File: src/rtl/clock_period_monitor.sv
// Measures the period of a slow clock-like input in clk cycles, with lock and loss flags.
// Optional high-time measurement enabled by defining CLK_MON_HIGH_EN.
`timescale 1ns/1ps
module clock_period_monitor #(
    parameter int Width      = 16,
    parameter int SyncStages = 2,
    parameter int Timeout    = 1000
) (
    input  logic             clk,
    input  logic             rst_n,
    input  logic             enable,
    input  logic             sig_in,
    output logic [Width-1:0] period,
    output logic             period_valid,
    output logic             locked,
`ifdef CLK_MON_HIGH_EN
    output logic [Width-1:0] high_time,
`endif
    output logic             lost
);

    localparam logic [1:0] IDLE = 2'd0;
    localparam logic [1:0] ARM  = 2'd1;
    localparam logic [1:0] MEAS = 2'd2;

    localparam logic [Width-1:0] CntMax     = '1;
    localparam logic [Width-1:0] TimeoutVal = Width'(Timeout);
    localparam logic [Width-1:0] CntOne     = Width'(1);

    logic [1:0]            state;
    logic [SyncStages-1:0] sync_q;
    logic                  s;
    logic                  s_d;
    logic                  rise;
    logic [Width-1:0]      cnt;
    logic [Width-1:0]      cnt_inc;
    logic                  timed_out;
    logic                  have_prev;

    assign s         = sync_q[SyncStages-1];
    assign rise      = s & ~s_d;
    assign cnt_inc   = (cnt == CntMax) ? cnt : cnt + CntOne;
    assign timed_out = (cnt >= TimeoutVal);

    always_ff @(posedge clk or negedge rst_n) begin
        if (!rst_n) begin
            sync_q <= '0;
            s_d    <= 1'b0;
        end else begin
            sync_q <= {sync_q[SyncStages-2:0], sig_in};
            s_d    <= s;
        end
    end

    always_ff @(posedge clk or negedge rst_n) begin
        if (!rst_n) begin
            state        <= IDLE;
            cnt          <= '0;
            period       <= '0;
            period_valid <= 1'b0;
            locked       <= 1'b0;
            lost         <= 1'b0;
            have_prev    <= 1'b0;
        end else begin
            period_valid <= 1'b0;
            if (!enable) begin
                state     <= IDLE;
                cnt       <= '0;
                locked    <= 1'b0;
                lost      <= 1'b0;
                have_prev <= 1'b0;
            end else begin
                unique case (1'b1)
                    (state == IDLE): begin
                        state <= ARM;
                        cnt   <= '0;
                    end
                    (state == ARM): begin
                        if (rise) begin
                            state     <= MEAS;
                            cnt       <= CntOne;
                            lost      <= 1'b0;
                            have_prev <= 1'b0;
                        end else if (timed_out) begin
                            lost   <= 1'b1;
                            locked <= 1'b0;
                            cnt    <= '0;
                        end else begin
                            cnt <= cnt_inc;
                        end
                    end
                    (state == MEAS): begin
                        // A rise wins over a timeout landing on the same cycle.
                        if (rise) begin
                            period       <= cnt;
                            period_valid <= 1'b1;
                            locked       <= have_prev && (cnt == period);
                            have_prev    <= 1'b1;
                            cnt          <= CntOne;
                        end else if (timed_out) begin
                            state     <= ARM;
                            lost      <= 1'b1;
                            locked    <= 1'b0;
                            have_prev <= 1'b0;
                            cnt       <= '0;
                        end else begin
                            cnt <= cnt_inc;
                        end
                    end
                    default: begin
                        state <= IDLE;
                        cnt   <= '0;
                    end
                endcase
            end
        end
    end

`ifdef CLK_MON_HIGH_EN
    logic [Width-1:0] hcnt;

    // The rise cycle itself has s=1, so a fresh period starts at one.
    always_ff @(posedge clk or negedge rst_n) begin
        if (!rst_n) begin
            hcnt      <= '0;
            high_time <= '0;
        end else if (!enable || state == IDLE) begin
            hcnt <= '0;
        end else if (rise) begin
            if (state == MEAS)
                high_time <= hcnt;
            hcnt <= CntOne;
        end else if (s && hcnt != CntMax) begin
            hcnt <= hcnt + CntOne;
        end
    end
`endif

endmodule

File: config.mk
export PLATFORM = asap7
export DESIGN_NAME = clock_period_monitor
export DESIGN_NICKNAME = d
export VERILOG_FILES = /design/src/rtl/clock_period_monitor.sv
export SDC_FILE = /design/constraint.sdc
export NUM_CORES = 1
export LEC_CHECK = 0
export ABC_AREA = 0
export BUFFER_PORTS_ARGS = -buffer_cell BUFx2_ASAP7_75t_R
export CELL_PAD_IN_SITES_DETAIL_PLACEMENT = 1
export CELL_PAD_IN_SITES_GLOBAL_PLACEMENT = 1
export CORE_MARGIN = 1
export CORE_UTILIZATION = 41
export CORNER = BC
export CTS_CLUSTER_DIAMETER = 8
export DETAILED_ROUTE_END_ITERATION = 10
export PLACE_DENSITY = 0.87
export SYNTH_ARGS = -nofsm -noshare
export SYNTH_HDL_FRONTEND = slang
export SYNTH_SLANG_ARGS = --single-unit
File: constraint.sdc
# times in ps, capacitances in fF
create_clock -name clk -period 170 [get_ports clk]
set_input_delay 25.5 -clock clk [delete_from_list [all_inputs] [get_ports clk]]
set_output_delay 25.5 -clock clk [all_outputs]
set_load 1 [all_outputs]
File: asap7_excerpts/config.mk
# Excerpt of asap7/config.mk
# A value set with ?= is a default, which the design's own settings replace.
export DONT_USE_CELLS          = *x1p*_ASAP7* *xp*_ASAP7*
export DONT_USE_CELLS          += SDF* ICG*
export PLACE_DENSITY ?= 0.60
export MIN_ROUTING_LAYER       ?= M2
export MIN_CLK_ROUTING_LAYER   ?= M4
export MAX_ROUTING_LAYER       ?= M7
File: asap7_excerpts/tech.lef
# Excerpt of asap7/lef/asap7_tech_1x_201209.lef
LAYER M2
  TYPE ROUTING ;
  DIRECTION HORIZONTAL ;
  WIDTH 0.018 ;
  PITCH 0.045 0.036 ;
END M2
LAYER M3
  TYPE ROUTING ;
  DIRECTION VERTICAL ;
  PITCH 0.036 ;
  WIDTH 0.018 ;
END M3
LAYER M4
  TYPE ROUTING ;
  DIRECTION HORIZONTAL ;
  PITCH 0.048 ;
  WIDTH 0.024 ;
END M4
LAYER M5
  TYPE ROUTING ;
  DIRECTION VERTICAL ;
  PITCH 0.048 ;
  WIDTH 0.024 ;
END M5
LAYER M6
  TYPE ROUTING ;
  DIRECTION HORIZONTAL ;
  PITCH 0.064 ;
  WIDTH 0.032 ;
END M6
LAYER M7
  TYPE ROUTING ;
  DIRECTION VERTICAL ;
  PITCH 0.064 ;
  WIDTH 0.032 ;
  TYPE ROUTING ;
  DIRECTION VERTICAL ;
END M7
# Excerpt of asap7/lef/asap7sc7p5t_28_R_1x_220121a.lef
SITE asap7sc7p5t
  CLASS CORE ;
  SIZE 0.054 BY 0.270 ;
END asap7sc7p5t
File: asap7_excerpts/setRC.tcl
# Excerpt of asap7/setRC.tcl
# kohm/um and fF/um, for estimates until the routed wires are extracted.
set_layer_rc -layer M2 -resistance 4.62311E-02 -capacitance 1.84542E-01
set_layer_rc -layer M3 -resistance 3.63251E-02 -capacitance 1.53955E-01
set_layer_rc -layer M4 -resistance 2.03083E-02 -capacitance 1.89434E-01
set_layer_rc -layer M5 -resistance 1.93005E-02 -capacitance 1.71593E-01
set_layer_rc -layer M6 -resistance 1.18619E-02 -capacitance 1.76146E-01
set_layer_rc -layer M7 -resistance 1.25311E-02 -capacitance 1.47030E-01
set_wire_rc -signal -resistance 3.23151E-02 -capacitance 1.73323E-01
set_wire_rc -clock -resistance 5.13971E-02 -capacitance 1.44549E-01
File: asap7_excerpts/cells.lib
/* Parts of the Liberty data used for synthesis and timing (excerpt, values as in the source).
   Cells: for some kinds of gate, the type with the most instances after synthesis of the first run.
   Some cells of the worst setup path after synthesis of the first run are included. Delay tables
   are given for some arcs of that path. All files have the units and conditions of the first.
   Everything else is left out. */
/* asap7/lib/NLDM/asap7sc7p5t_INVBUF_RVT_FF_nldm_220122.lib.gz */
library (asap7sc7p5t_INVBUF_RVT_FF_nldm_211120) {
  delay_model : table_lookup;
  capacitive_load_unit (1,ff);
  leakage_power_unit : "1pW";
  time_unit : "1ps";
  voltage_unit : "1V";
  nom_temperature : 0;
  nom_voltage : 0.77;
  operating_conditions (PVT_0P77V_0C) {
    process : 1;
    temperature : 0;
    voltage : 0.77;
  }
  cell (INVx1_ASAP7_75t_R) {
    area : 0.04374;
    leakage_power () {
      value : 32.6162;
    }
    pin (Y) {
      direction : output;
      function : "!A";
    }
    pin (A) {
      direction : input;
      capacitance : 0.683716;
    }
  }
}
/* asap7/lib/NLDM/asap7sc7p5t_SIMPLE_RVT_FF_nldm_211120.lib.gz */
library (asap7sc7p5t_SIMPLE_RVT_FF_nldm_250407) {
  lu_table_template (delay_template_7x7) {
    variable_1 : input_net_transition;
    variable_2 : total_output_net_capacitance;
  }
  cell (AND2x4_ASAP7_75t_R) {
    area : 0.1458;
    pin (Y) {
      direction : output;
      function : "(A * B)";
      timing () {
        related_pin : "B";
        timing_sense : positive_unate;
        timing_type : combinational;
        cell_rise (delay_template_7x7) {
          index_1 ("5, 10, 20, 40, 80, 160, 320");
          index_2 ("2.88, 5.76, 11.52, 23.04, 46.08, 92.16, 184.32");
          values ( \
            "14.0492, 16.5452, 20.8609, 28.7808, 44.1583, 74.7182, 135.736", \
            "15.5063, 17.9984, 22.314, 30.2444, 45.6274, 76.1916, 137.231", \
            "18.0845, 20.5913, 24.9055, 32.8447, 48.2361, 78.8027, 139.829", \
            "21.4356, 23.9774, 28.3677, 36.4382, 51.8432, 82.4045, 143.436", \
            "25.8018, 28.368, 32.7724, 40.7737, 56.2754, 86.9663, 148", \
            "31.0228, 33.8, 38.2879, 46.2863, 61.7711, 92.3017, 153.415", \
            "36.722, 39.8837, 44.7788, 52.8986, 68.2832, 98.8478, 159.849" \
          );
        }
      }
    }
    pin (A) {
      direction : input;
      capacitance : 1.12829;
    }
    pin (B) {
      direction : input;
      capacitance : 1.0873;
    }
  }
  cell (NAND2x1_ASAP7_75t_R) {
    area : 0.08748;
    cell_leakage_power : 73.0228;
    leakage_power () {
      value : 73.0228;
    }
    pin (Y) {
      direction : output;
      function : "(!A) + (!B)";
    }
    pin (A) {
      direction : input;
      capacitance : 1.07898;
    }
    pin (B) {
      direction : input;
      capacitance : 1.08055;
    }
  }
  cell (OR3x1_ASAP7_75t_R) {
    area : 0.08748;
    pin (Y) {
      direction : output;
      function : "(A) + (B) + (C)";
      timing () {
        related_pin : "C";
        timing_sense : positive_unate;
        timing_type : combinational;
        cell_fall (delay_template_7x7) {
          index_1 ("5, 10, 20, 40, 80, 160, 320");
          index_2 ("0.72, 1.44, 2.88, 5.76, 11.52, 23.04, 46.08");
          values ( \
            "19.7481, 22.3152, 26.5745, 33.9556, 47.627, 74.3527, 127.546", \
            "20.6325, 23.1986, 27.4568, 34.8433, 48.5186, 75.2448, 128.466", \
            "22.3352, 24.8895, 29.1497, 36.5426, 50.231, 76.9363, 130.167", \
            "24.8863, 27.5249, 31.9081, 39.4055, 53.1461, 79.8719, 133.097", \
            "28.8688, 31.6153, 36.1276, 43.787, 57.6517, 84.5071, 137.781", \
            "35.5537, 38.5003, 43.2339, 51.0964, 65.1403, 92.0723, 145.468", \
            "46.9844, 50.262, 55.4162, 63.687, 78.1133, 105.19, 158.615" \
          );
        }
      }
    }
    pin (A) {
      direction : input;
      capacitance : 0.653695;
    }
    pin (B) {
      direction : input;
      capacitance : 0.613187;
    }
    pin (C) {
      direction : input;
      capacitance : 0.646268;
    }
  }
}
/* asap7/lib/NLDM/asap7sc7p5t_SEQ_RVT_FF_nldm_220123.lib */
library (asap7sc7p5t_SEQ_RVT_FF_nldm_220123) {
  lu_table_template (delay_template_7x7) {
    variable_1 : input_net_transition;
    variable_2 : total_output_net_capacitance;
  }
  cell (DFFASRHQNx1_ASAP7_75t_R) {
    area : 0.37908;
    leakage_power () {
      value : 190.671;
    }
    pin (QN) {
      direction : output;
      function : "IQN";
      timing () {
        related_pin : "CLK";
        timing_sense : non_unate;
        timing_type : rising_edge;
        cell_fall (delay_template_7x7) {
          index_1 ("5, 10, 20, 40, 80, 160, 320");
          index_2 ("0.72, 1.44, 2.88, 5.76, 11.52, 23.04, 46.08");
          values ( \
            "36.5224, 40.4407, 46.7566, 56.3899, 71.9257, 99.6584, 153.253", \
            "38.0546, 41.9779, 48.2945, 57.9249, 73.4601, 101.169, 154.744", \
            "40.8568, 44.7739, 51.0991, 60.73, 76.2625, 103.966, 157.508", \
            "45.0069, 48.9207, 55.2367, 64.8754, 80.4174, 108.155, 161.747", \
            "50.5199, 54.4289, 60.7485, 70.3828, 85.9414, 113.695, 167.257", \
            "57.7569, 61.6462, 67.9493, 77.5765, 93.1119, 120.851, 174.49", \
            "66.8251, 70.6945, 76.9778, 86.5942, 102.135, 129.85, 183.41" \
          );
        }
      }
    }
    pin (CLK) {
      direction : input;
      capacitance : 0.503152;
    }
    pin (D) {
      direction : input;
      capacitance : 0.623429;
    }
    pin (RESETN) {
      direction : input;
      capacitance : 0.802909;
    }
    pin (SETN) {
      direction : input;
      capacitance : 1.16446;
    }
    ff (IQN,IQNN) {
      clear : "!SETN";
      clocked_on : "CLK";
      next_state : "!D";
      preset : "!RESETN";
    }
  }
}
* The excerpt's cells in the synthesized netlist of the first run
** Instances and area
- DFFASRHQNx1 :: number 29, area 10.993 um^2
- INVx1 :: number 24, area 1.050 um^2
- NAND2x1 :: number 19, area 1.662 um^2
- OR3x1 :: number 2, area 0.175 um^2
- AND2x4 :: number 1, area 0.146 um^2
- other types (25) :: number 75, area 7.946 um^2
- total :: number 150, area 21.972 um^2

* Worst setup path after synthesis of the first run, arc by arc
No wires, ideal clock.
** Start of the path
- Path type :: register -> register
- Clock arrival at the launching flip-flop :: 0.0 ps
** Arcs
- DFFASRHQNx1 :: pins CLK to QN, edges rise to fall, slew at the input 0.0 ps, fanout 1, output load 1.33 fF, cell delay 38.3 ps
- BUFx6f :: pins A to Y, edges fall to fall, slew at the input 18.3 ps, fanout 7, output load 6.01 fF, cell delay 17.7 ps
- OR4x2 :: pins D to Y, edges fall to fall, slew at the input 8.8 ps, fanout 5, output load 3.53 fF, cell delay 36.7 ps
- OR4x2 :: pins D to Y, edges fall to fall, slew at the input 17.8 ps, fanout 4, output load 3.24 fF, cell delay 37.5 ps
- OR3x1 :: pins C to Y, edges fall to fall, slew at the input 17.1 ps, fanout 2, output load 1.68 fF, cell delay 25.1 ps
- NAND2x1 :: pins B to Y, edges fall to rise, slew at the input 13.9 ps, fanout 1, output load 1.09 fF, cell delay 9.9 ps
- AND2x4 :: pins B to Y, edges rise to rise, slew at the input 16.8 ps, fanout 1, output load 0.62 fF, cell delay 15.3 ps
** End of the path
- Data arrival time :: 180.5 ps
- Required time :: 155.4 ps
- Slack :: -25.0 ps

==> flow_metrics.py, run 1 <==
metrics = {
    "run_status": {
        "status": "finished, violations left",
        "violations": "setup timing",
    },
    "placed_design": {
        "dp.cells": 257,
        "gp_congestion": 0.535,
        "place_hpwl_um": 313,
        "io_buffer_count": 16,
    },
    "critical_path": {
        "path_class": "flip-flop to flip-flop",
        "worstSetupStartpointType": "flip-flop",
        "reg2reg_depth": 5,
        "crit_top_cell": "OR4x2",
        "cp_slowest_cell": "DFFASRHQNx1",
        "slowest_delay_ps": 46,
        "path_max_fanout": 3,
        "worstPathCellList": "OR4x2 -> OR4x2 -> BUFx6f -> XNOR2x2 -> AND2x2",
        "critPathBufInv": 1,
        "ff2ff_setup_slack_ps": -3,
        "arrival_ps": 197,
        "cp.required_ps": 194,
        "crit_family": "simple AND/OR/NAND/NOR gates",
        "crit_cells": 5,
        "crit_path_end_kind": "flip-flop",
    },
    "clock_network": {
        "clk_latency_ps": 36,
        "cts_buffers": 5,
        "cts.clk_slew.worst_paths_ps": 20,
        "cts_buffer_depth": 2,
        "cts.sinks": 29,
        "cts_tree": "done",
        "cts_root_buffer": "BUFx2",
        "h-tree-depth": 2,
    },
    "sta": {
        "hold_violations": 0,
        "hold_slack_ps": 2.15,
        "finClkSkew_ps": 3.06,
        "slew_viol_final": 0,
        "worstMarginPinSlew_ps": 92.4,
        "grt_setup_unrepaired": "true",
        "post-route-period-util_pct": 102,
        "fin_ws_ps": -3.16,
        "min_period_ps": 173,
        "slew_headroom_pct": 71.1,
        "final-setup-viol-count": 3,
        "clock.fmax_mhz": 5780,
    },
    "floorplan": {
        "core_um2": 51.2,
        "die_y_um": 9.32,
        "rows": 26,
        "die_w_um": 9.32,
        "start_util_pct": 42.9,
        "dieArea_um2": 86.9,
        "pin_count": 23,
    },
    "grt": {
        "overflow": 0,
        "grt_pass1_wl_um": 667,
        "grt_max_degree": 30,
        "grt.total_usage_pct": 6.22,
        "grt_pass1_vias": 1526,
    },
    "power_and_ir_drop": {
        "ir_drop_mv": 4.96,
        "power.leakage_nw": 14.8,
        "p_per_area_mw_per_mm2": 20800,
    },
    "yosys": {
        "synthDistinctLibCells": 30,
        "synth_cells": 150,
        "ys_ff_latch": 29,
        "syn_avg_cell_area_um2": 0.146,
        "netlist_area_um2": 22.0,
        "yosysSeqAreaShare_pct": 50.0,
        "yosysWarnings": 1,
    },
    "drt": {
        "detail_route.first_pass.iterations": 4,
        "wire_per_inst_um": 1.53,
        "routed_wl_um": 409,
        "vias": 1528,
        "viasPerCell": 5.70,
        "first_iter_violations": 18,
        "ant_nets": 0,
        "drcViolationCount": 0,
    },
    "layout": {
        "nets": 220,
        "num_antenna_cells": 0,
        "final_util_pct": 54.6,
        "area_growth_pct": 27.1,
        "drive_gt1_share_pct": 37.0,
        "mostFrequentLayoutCells": "DFFASRHQNx1, TIEHIx1, INVx1, BUFx2, NAND2x1",
        "fin_cells": 268,
    },
    "worst_hold_path": {
        "min_path_type": "primary input to asynchronous set/reset pin",
    },
    "flow_run": {
        "cap_violations": 0,
    },
}
## per-stage QoR
stage | total power, mW | TNS (ps) | worst slack [ps] | cell area (um2)
after detailed placement | 0.424 | 0 | 0.0295 | 26.8
final | 0.581 | -6.73 | -3.16 | 27.9
after CTS | 0.581 | -3.70 | -2.79 | 27.7
after global placement | 0.421 | 0 | 2.51 | 26.8
after global routing | 0.600 | -21.4 | -6.49 | 27.9
after floorplan | 0.373 | -34.3 | -23.1 | 23.4
## flip-flops by register name (all words and copies together), names as in the netlist
name / count
s_d: 1
period: 10
period_valid: 1
state: 2
locked: 1
sync_q: 2
lost: 1
have_prev: 1
cnt: 10
## report_power, final
| group | total (mW) | internal, mW | switching (mW) |
|---|---|---|---|
| Clock | 0.158 | 0.0733 | 0.0847 |
| Combinational | 0.186 | 0.101 | 0.0857 |
| Sequential | 0.237 | 0.217 | 0.0198 |
| Total | 0.581 | 0.391 | 0.190 |
## layer usage
layer | GRT usage (%) | part of all wire, % | vias to the layer above | routed length [um]
M7 | 0 | 0 | - | 0
M2 | 12.4 | 38 | 856 | 155
M5 | 3.08 | 4.2 | 0 | 17
M3 | 12.5 | 51 | 81 | 207
M6 | 0 | 0 | 0 | 0
M4 | 2.48 | 6.8 | 14 | 28
M1 | - | - | 577 | -
## synthesized netlist by cell type
cell type	instances	area, um2
OAI22x1	2	0.292
TIEHIx1	1	0.0437
AO21x1	3	0.262
OA211x2	2	0.233
OR3x4	1	0.131
XNOR2x2	1	0.160
BUFx6f	1	0.146
AND2x2	6	0.525
OAI21x1	4	0.467
OR2x2	1	0.0875
BUFx2	10	0.729
AND2x4	1	0.146
OR3x1	2	0.175
INVx1	24	1.05
AND3x1	9	0.787
OR4x2	2	0.233
AO32x1	1	0.117
AOI211x1	2	0.350
AO222x2	1	0.175
NAND2x1	19	1.66
OR3x2	1	0.102
AO22x1	2	0.262
OR4x1	4	0.408
OA21x2	11	1.12
TIELOx1	1	0.0437
AO221x1	1	0.146
OA22x2	1	0.146
DFFASRHQNx1	29	11.0
XOR2x2	5	0.802
BUFx3	2	0.175
## cell families after synthesis
group,synth area share (%)
AO/OA/AOI/OAI,16.3
XOR/XNOR,4.38
buffers and inverters,9.56
flip-flops,50.0
other,0.398
AND/OR/NAND/NOR,19.4
## area by class of cell
class / count / area, um2
Fill cell: 362 / 23.2
Clock buffer: 7 / 0.612
Sequential cell: 29 / 11.0
Tie cell: 35 / 1.53
Multi-Input combinational cell: 82 / 8.91
Tap cell: 52 / 1.52
Inverter: 24 / 1.05
Timing Repair Buffer: 39 / 3.32
## worst paths after layout
check                               start      endpoint
worst max-delay path               cnt[3]        cnt[7]
worst min-delay path                rst_n     sync_q[0]
worst max register to register     cnt[3]        cnt[7]
worst min register to register  sync_q[0]     sync_q[1]
max in group asynchronous           rst_n  period_valid
min in group clk                   enable      state[0]
## what timing repair did
item / 4_1_cts / 5_1_grt
hold buffers: 2 / 0
endpoints found under the hold margin: 1 / 0
setup buffers: 1 / 1
endpoints found under the setup margin: 3 / 10
resized for setup: 0 / 2
pin swaps: 2 / 1
(Power assumes the default switching activity.)
==> run 2, diff against run 1 <==
--- a/config.mk
+++ b/config.mk
@@ -15,6 +15,7 @@
 export CTS_CLUSTER_DIAMETER = 8
 export DETAILED_ROUTE_END_ITERATION = 10
 export PLACE_DENSITY = 0.87
+export SETUP_SLACK_MARGIN = 40.0
 export SYNTH_ARGS = -nofsm -noshare
 export SYNTH_HDL_FRONTEND = slang
 export SYNTH_SLANG_ARGS = --single-unit
==> run 2 against run 1 <==
The run still ends with setup timing unresolved. Sequential cell count stayed put. Global-route usage is 1.1 points higher. Total power is 11% higher. Cell count is 6.3% higher.
==> flow_metrics.py, run 2 (same netlist as run 1, synthesis figures left out) <==
metrics = {
    "critical_path": {
        "slowest_delay_ps": 45,
        "startpoint": "cnt[0]",
        "cp.required_ps": 194,
        "path_max_fanout": 3,
        "reg2reg_depth": 5,
        "arrival_ps": 196,
        "worstPathCellList": "OR4x2 -> OR4x2 -> BUFx3 -> XNOR2x2 -> AND2x2",
        "crit_end": "cnt[7]",
        "path_class": "flip-flop to flip-flop",
        "ff2ff_setup_slack_ps": -2,
        "crit_path_end_kind": "flip-flop",
        "cp_slowest_cell": "DFFASRHQNx1",
        "regToRegEndpoint": "cnt[7]",
        "r2r_start": "cnt[0]",
        "worstSetupStartpointType": "flip-flop",
        "crit_top_cell": "OR4x2",
    },
    "drt": {
        "viasPerCell": 5.93,
        "ant_nets": 0,
        "routed_wl_um": 536,
        "drt-m2-wl_um": 179,
        "drcViolationCount": 0,
        "wl_m4_um": 46,
        "first_iter_violations": 35,
        "vias": 1690,
        "detail_route.first_pass.iterations": 2,
        "wire_per_inst_um": 1.88,
        "wl_m3_um": 292,
    },
    "placed_design": {
        "gp_congestion": 0.528,
        "place_hpwl_um": 331,
        "dp.cells": 254,
        "io_buffer_count": 16,
    },
    "sta": {
        "slew_headroom_pct": 69.8,
        "clock.fmax_mhz": 5800,
        "finClkSkew_ps": 3.59,
        "slew_viol_final": 0,
        "grt_setup_unrepaired": "true",
        "worstMarginPinSlew_ps": 96.6,
        "min_period_ps": 172,
        "final-setup-viol-count": 2,
        "fin_ws_ps": -2.28,
        "post-route-period-util_pct": 101,
        "hold_violations": 0,
    },
    "floorplan": {
        "die_y_um": 9.32,
        "core_um2": 51.2,
        "rows": 26,
        "dieArea_um2": 86.9,
        "start_util_pct": 42.9,
        "pin_count": 23,
        "die_w_um": 9.32,
    },
    "clock_network": {
        "h-tree-depth": 2,
        "clk_latency_ps": 37,
        "cts_root_buffer": "BUFx2",
        "cts_buffer_depth": 2,
        "cts.clk_slew.worst_paths_ps": 21,
        "cts_buffers": 5,
        "cts.sinks": 29,
        "cts_tree": "done",
    },
    "grt": {
        "grt.total_usage_pct": 7.36,
        "grt_max_degree": 30,
        "grt_pass1_vias": 1658,
        "overflow": 0,
        "grt_pass1_wl_um": 785,
    },
    "power_and_ir_drop": {
        "finalPower_mw": 0.644,
        "power.leakage_nw": 18.5,
        "p_per_area_mw_per_mm2": 20900,
        "ir_drop_mv": 3.73,
    },
    "layout": {
        "reg_top3": "cnt: 10 flops, period: 10 flops",
        "nets": 237,
        "num_antenna_cells": 0,
        "n_fill_cell": 379,
        "final_common_cell": "BUFx3",
        "mostFrequentLayoutCells": "BUFx3, DFFASRHQNx1, TIEHIx1, INVx1",
        "area_growth_pct": 40.5,
        "fin_cells": 285,
        "drive_gt1_share_pct": 49.4,
    },
    "worst_hold_path": {
        "min_path_type": "primary input to asynchronous set/reset pin",
    },
    "run_status": {
        "violations": "setup timing",
        "status": "finished, violations left",
    },
    "flow_run": {
        "cap_violations": 0,
    },
}
==> run 2: changes by cell type in the layout (fill, tap and decap cells not counted), sizes merged <==
cell  previous run  this run
BUF             46        62
AND3             9        10
==> run 2: critical path, delay by kind of cell (launching register included) <==
family / cells / cell delay (ps)
xor gates and xnor gates: 1 / 20
buffers and inverters: 1 / 16
DFF: 1 / 45
and+or+nand+nor: 3 / 79
==> run 2: worst min path at each step <==
stage / startpoint / endpoint / cells past startpoint
floorplan: rst_n / cnt[0] / 0
global placement: sig_in / sync_q[0] / 1
detailed placement: sig_in / sync_q[0] / 1
CTS: rst_n / sync_q[1] / 1
global route: rst_n / state[1] / 1
finish: rst_n / state[1] / 1
==> run 2: per-stage QoR <==
| stage | setup TNS (ps) | worst slack (ps) | area [um2] | utilization [%] | hold WS [ps] |
|---|---|---|---|---|---|
| after floorplan | -33.6 | -22.9 | 23.9 | - | 8.60 |
| after global placement | 0 | 2.10 | 26.9 | 52.6 | 26.5 |
| after detailed placement | -0.161 | -0.138 | 26.9 | 52.6 | 26.7 |
| after CTS | -5.29 | -3.51 | 29.9 | 58.3 | 2.98 |
| after global routing | -17.9 | -5.89 | 30.9 | 60.3 | 2.00 |
| final | -2.98 | -2.28 | 30.9 | 60.3 | 1.81 |
==> run 2: final cells by class <==
class | instances | area (um2) | area share, %
clock buffers | 7 | 0.612 | 1.98
inverters | 24 | 1.20 | 3.87
multi-input cells | 83 | 9.99 | 32.4
flip-flops and latches | 29 | 11.0 | 35.6
well taps | 52 | 1.52 | 4.91
tie cells | 35 | 1.53 | 4.96
repair buffers | 55 | 5.03 | 16.3
==> run 2: power breakdown <==
part | internal [mW] | switching [mW]
Combinational | 0.141 | 0.104
Clock | 0.0733 | 0.0865
Sequential | 0.217 | 0.0224
Total | 0.431 | 0.213
==> run 2: timing repair <==
item	4_1_cts	5_1_grt
pin swaps	3	7
resized for setup	27	12
cloned	2	0
endpoints found under the hold margin	1	0
setup buffers	14	6
hold buffers	2	0
endpoints found under the setup margin	36	39
==> run 2: routing by layer <==
layer,part of all wire [%],GRT usage [%],vias to the layer above
M1,-,-,613
M2,33,14.4,954
M3,54,15.6,106
M4,8.6,2.63,17
M5,3.4,3.23,0
M6,0,0,0
M7,0,0,-
==> run 3, diff against run 2 <==
--- a/config.mk
+++ b/config.mk
@@ -9,6 +9,7 @@
 export BUFFER_PORTS_ARGS = -buffer_cell BUFx2_ASAP7_75t_R
 export CELL_PAD_IN_SITES_DETAIL_PLACEMENT = 1
 export CELL_PAD_IN_SITES_GLOBAL_PLACEMENT = 1
+export CORE_ASPECT_RATIO = 0.7
 export CORE_MARGIN = 1
 export CORE_UTILIZATION = 41
 export CORNER = BC
==> run 3 against run 2 <==
The run still ends with setup timing unresolved. Wire length is 15% lower. Clock skew is 0.37 ps lower. Worst setup slack worse by 1.1 ps. Critical path type unchanged. Critical endpoint is now cnt[9]. Highest routed layer unchanged.
==> flow_metrics.py, run 3 (same netlist as run 1, synthesis figures left out) <==
metrics = {
    "placed_design": {
        "gp_congestion": 0.534,
        "io_buffer_count": 16,
        "place_hpwl_um": 314,
    },
    "run_status": {
        "violations": "setup timing",
        "status": "finished, violations left",
    },
    "critical_path": {
        "worstSetupStartpointType": "flip-flop",
        "arrival_ps": 197,
        "cp.required_ps": 194,
        "slowest_delay_ps": 45,
        "crit_family": "simple AND/OR/NAND/NOR gates",
        "crit_path_end_kind": "flip-flop",
        "crit_top_cell": "OR4x2",
        "worstPathCellList": "OR4x2 -> OR4x2 -> OR3x1 -> NAND2x1 -> AND2x4",
        "path_max_fanout": 2,
        "path_class": "flip-flop to flip-flop",
        "critPathBufInv": 0,
        "cp_slowest_cell": "DFFASRHQNx1",
    },
    "drt": {
        "routed_wl_um": 453,
        "wire_per_inst_um": 1.66,
        "vias": 1591,
        "first_iter_violations": 42,
        "wl_m4_um": 43,
        "viasPerCell": 5.83,
        "ant_nets": 0,
        "drt-m2-wl_um": 179,
        "drcViolationCount": 0,
        "detail_route.first_pass.iterations": 3,
        "wl_m3_um": 216,
    },
    "clock_network": {
        "h-tree-depth": 2,
        "cts_tree": "done",
        "cts_buffers": 5,
        "cts_buffer_depth": 2,
        "cts.sinks": 29,
        "cts.clk_slew.worst_paths_ps": 19,
        "clk_latency_ps": 36,
        "cts_root_buffer": "BUFx2",
    },
    "grt": {
        "grt_pass1_wl_um": 743,
        "m4_usage_pct": 2.61,
        "overflow": 0,
        "grt.total_usage_pct": 6.97,
        "m2_usage_pct": 16.2,
        "gr-usage-m3_pct": 13.1,
        "grt_pass1_vias": 1587,
        "grt_max_degree": 30,
        "grt-busiest-layer": "M2",
    },
    "floorplan": {
        "die_w_um": 10.7,
        "dieArea_um2": 87.3,
        "die_y_um": 8.12,
        "start_util_pct": 42.5,
        "rows": 22,
        "core_um2": 51.6,
        "pin_count": 23,
    },
    "sta": {
        "post-route-period-util_pct": 102,
        "slew_headroom_pct": 68.7,
        "min_period_ps": 173,
        "clock.fmax_mhz": 5770,
        "grt_setup_unrepaired": "true",
        "worstMarginPinSlew_ps": 100,
        "finClkSkew_ps": 3.22,
        "final-setup-viol-count": 2,
        "fin_ws_ps": -3.33,
        "hold_violations": 0,
        "tns_ps": -6.22,
        "slew_viol_final": 0,
    },
    "layout": {
        "area_growth_pct": 36.9,
        "reg_top3": "cnt: 10 flops, period: 10 flops",
        "mostFrequentLayoutCells": "BUFx3, DFFASRHQNx1, TIEHIx1, INVx1",
        "num_antenna_cells": 0,
        "final_common_cell": "BUFx3",
        "final_util_pct": 58.2,
        "regArea_um2": 11.0,
        "drive_gt1_share_pct": 47.6,
        "multi_input_area_um2": 9.87,
        "nets": 233,
        "n_fill_cell": 384,
    },
    "power_and_ir_drop": {
        "power.leakage_nw": 17.8,
        "ir_drop_mv": 6.56,
        "p_per_area_mw_per_mm2": 20700,
    },
    "flow_run": {
        "cap_violations": 0,
    },
    "worst_hold_path": {
        "min_path_type": "primary input to asynchronous set/reset pin",
    },
}
run 3: changes by cell type in the layout (fill, tap and decap cells not counted), sizes merged:
| cell | delta |
|---|---|
| BUF | -4 |
run 3: power breakdown:
part           internal (mW)  switching (mW)  leakage, nW
clock network         0.0732          0.0829        0.413
logic                  0.132          0.0945         14.4
registers              0.217          0.0221         3.05
run 3: per-layer routing:
metal,vias to the layer above,share of wire (%)
M5,0,3.1
M6,0,0
M1,605,-
M7,-,0
M4,19,9.5
M2,889,40
M3,78,48
run 3: metrics by stage:
step | setup slack, ps | hold slack (ps) | cells | area (um2) | power, mW
2_1_floorplan | -22.9 | 8.60 | 183 | 23.9 | 0.377
3_3_place_gp | 2.41 | 26.6 | 246 | 26.6 | 0.422
3_5_place_dp | 0.236 | 26.7 | 246 | 26.6 | 0.424
4_1_cts | -2.00 | 3.29 | 265 | 29.0 | 0.617
5_1_grt | -6.15 | 0.635 | 273 | 30.1 | 0.644
6_report | -3.33 | 0.0164 | 273 | 30.1 | 0.621
run 3: path summary, 6_finish.rpt:
kind / from / to / slack (ps) / depth (start not counted)
worst max register to register: cnt[0] / cnt[9] / -3 / 5
worst max-delay path: cnt[0] / cnt[9] / -3 / 5
min in group clk: enable / state[0] / 9 / 2
max in group asynchronous: rst_n / sync_q[1] / 144 / 1
worst min register to register: sync_q[0] / sync_q[1] / 31 / 1
worst min-delay path: rst_n / state[0] / 0.02 / 1
run 3: area by class of cell:
type / instances / area share [%]
repair buffers: 51 / 15.3
tie cells: 35 / 5.09
clock buffers: 7 / 2.04
flip-flops and latches: 29 / 36.5
well taps: 44 / 4.27
multi-input cells: 83 / 32.8
inverters: 24 / 3.93
run 3: repair_timing:
item | in CTS | in global routing
hold endpoints to repair | 1 | 0
pin swaps | 2 | 6
cloned | 2 | 0
setup endpoints to repair | 36 | 38
resized for setup | 26 | 8
hold buffers | 2 | 0
setup buffers | 8 | 8
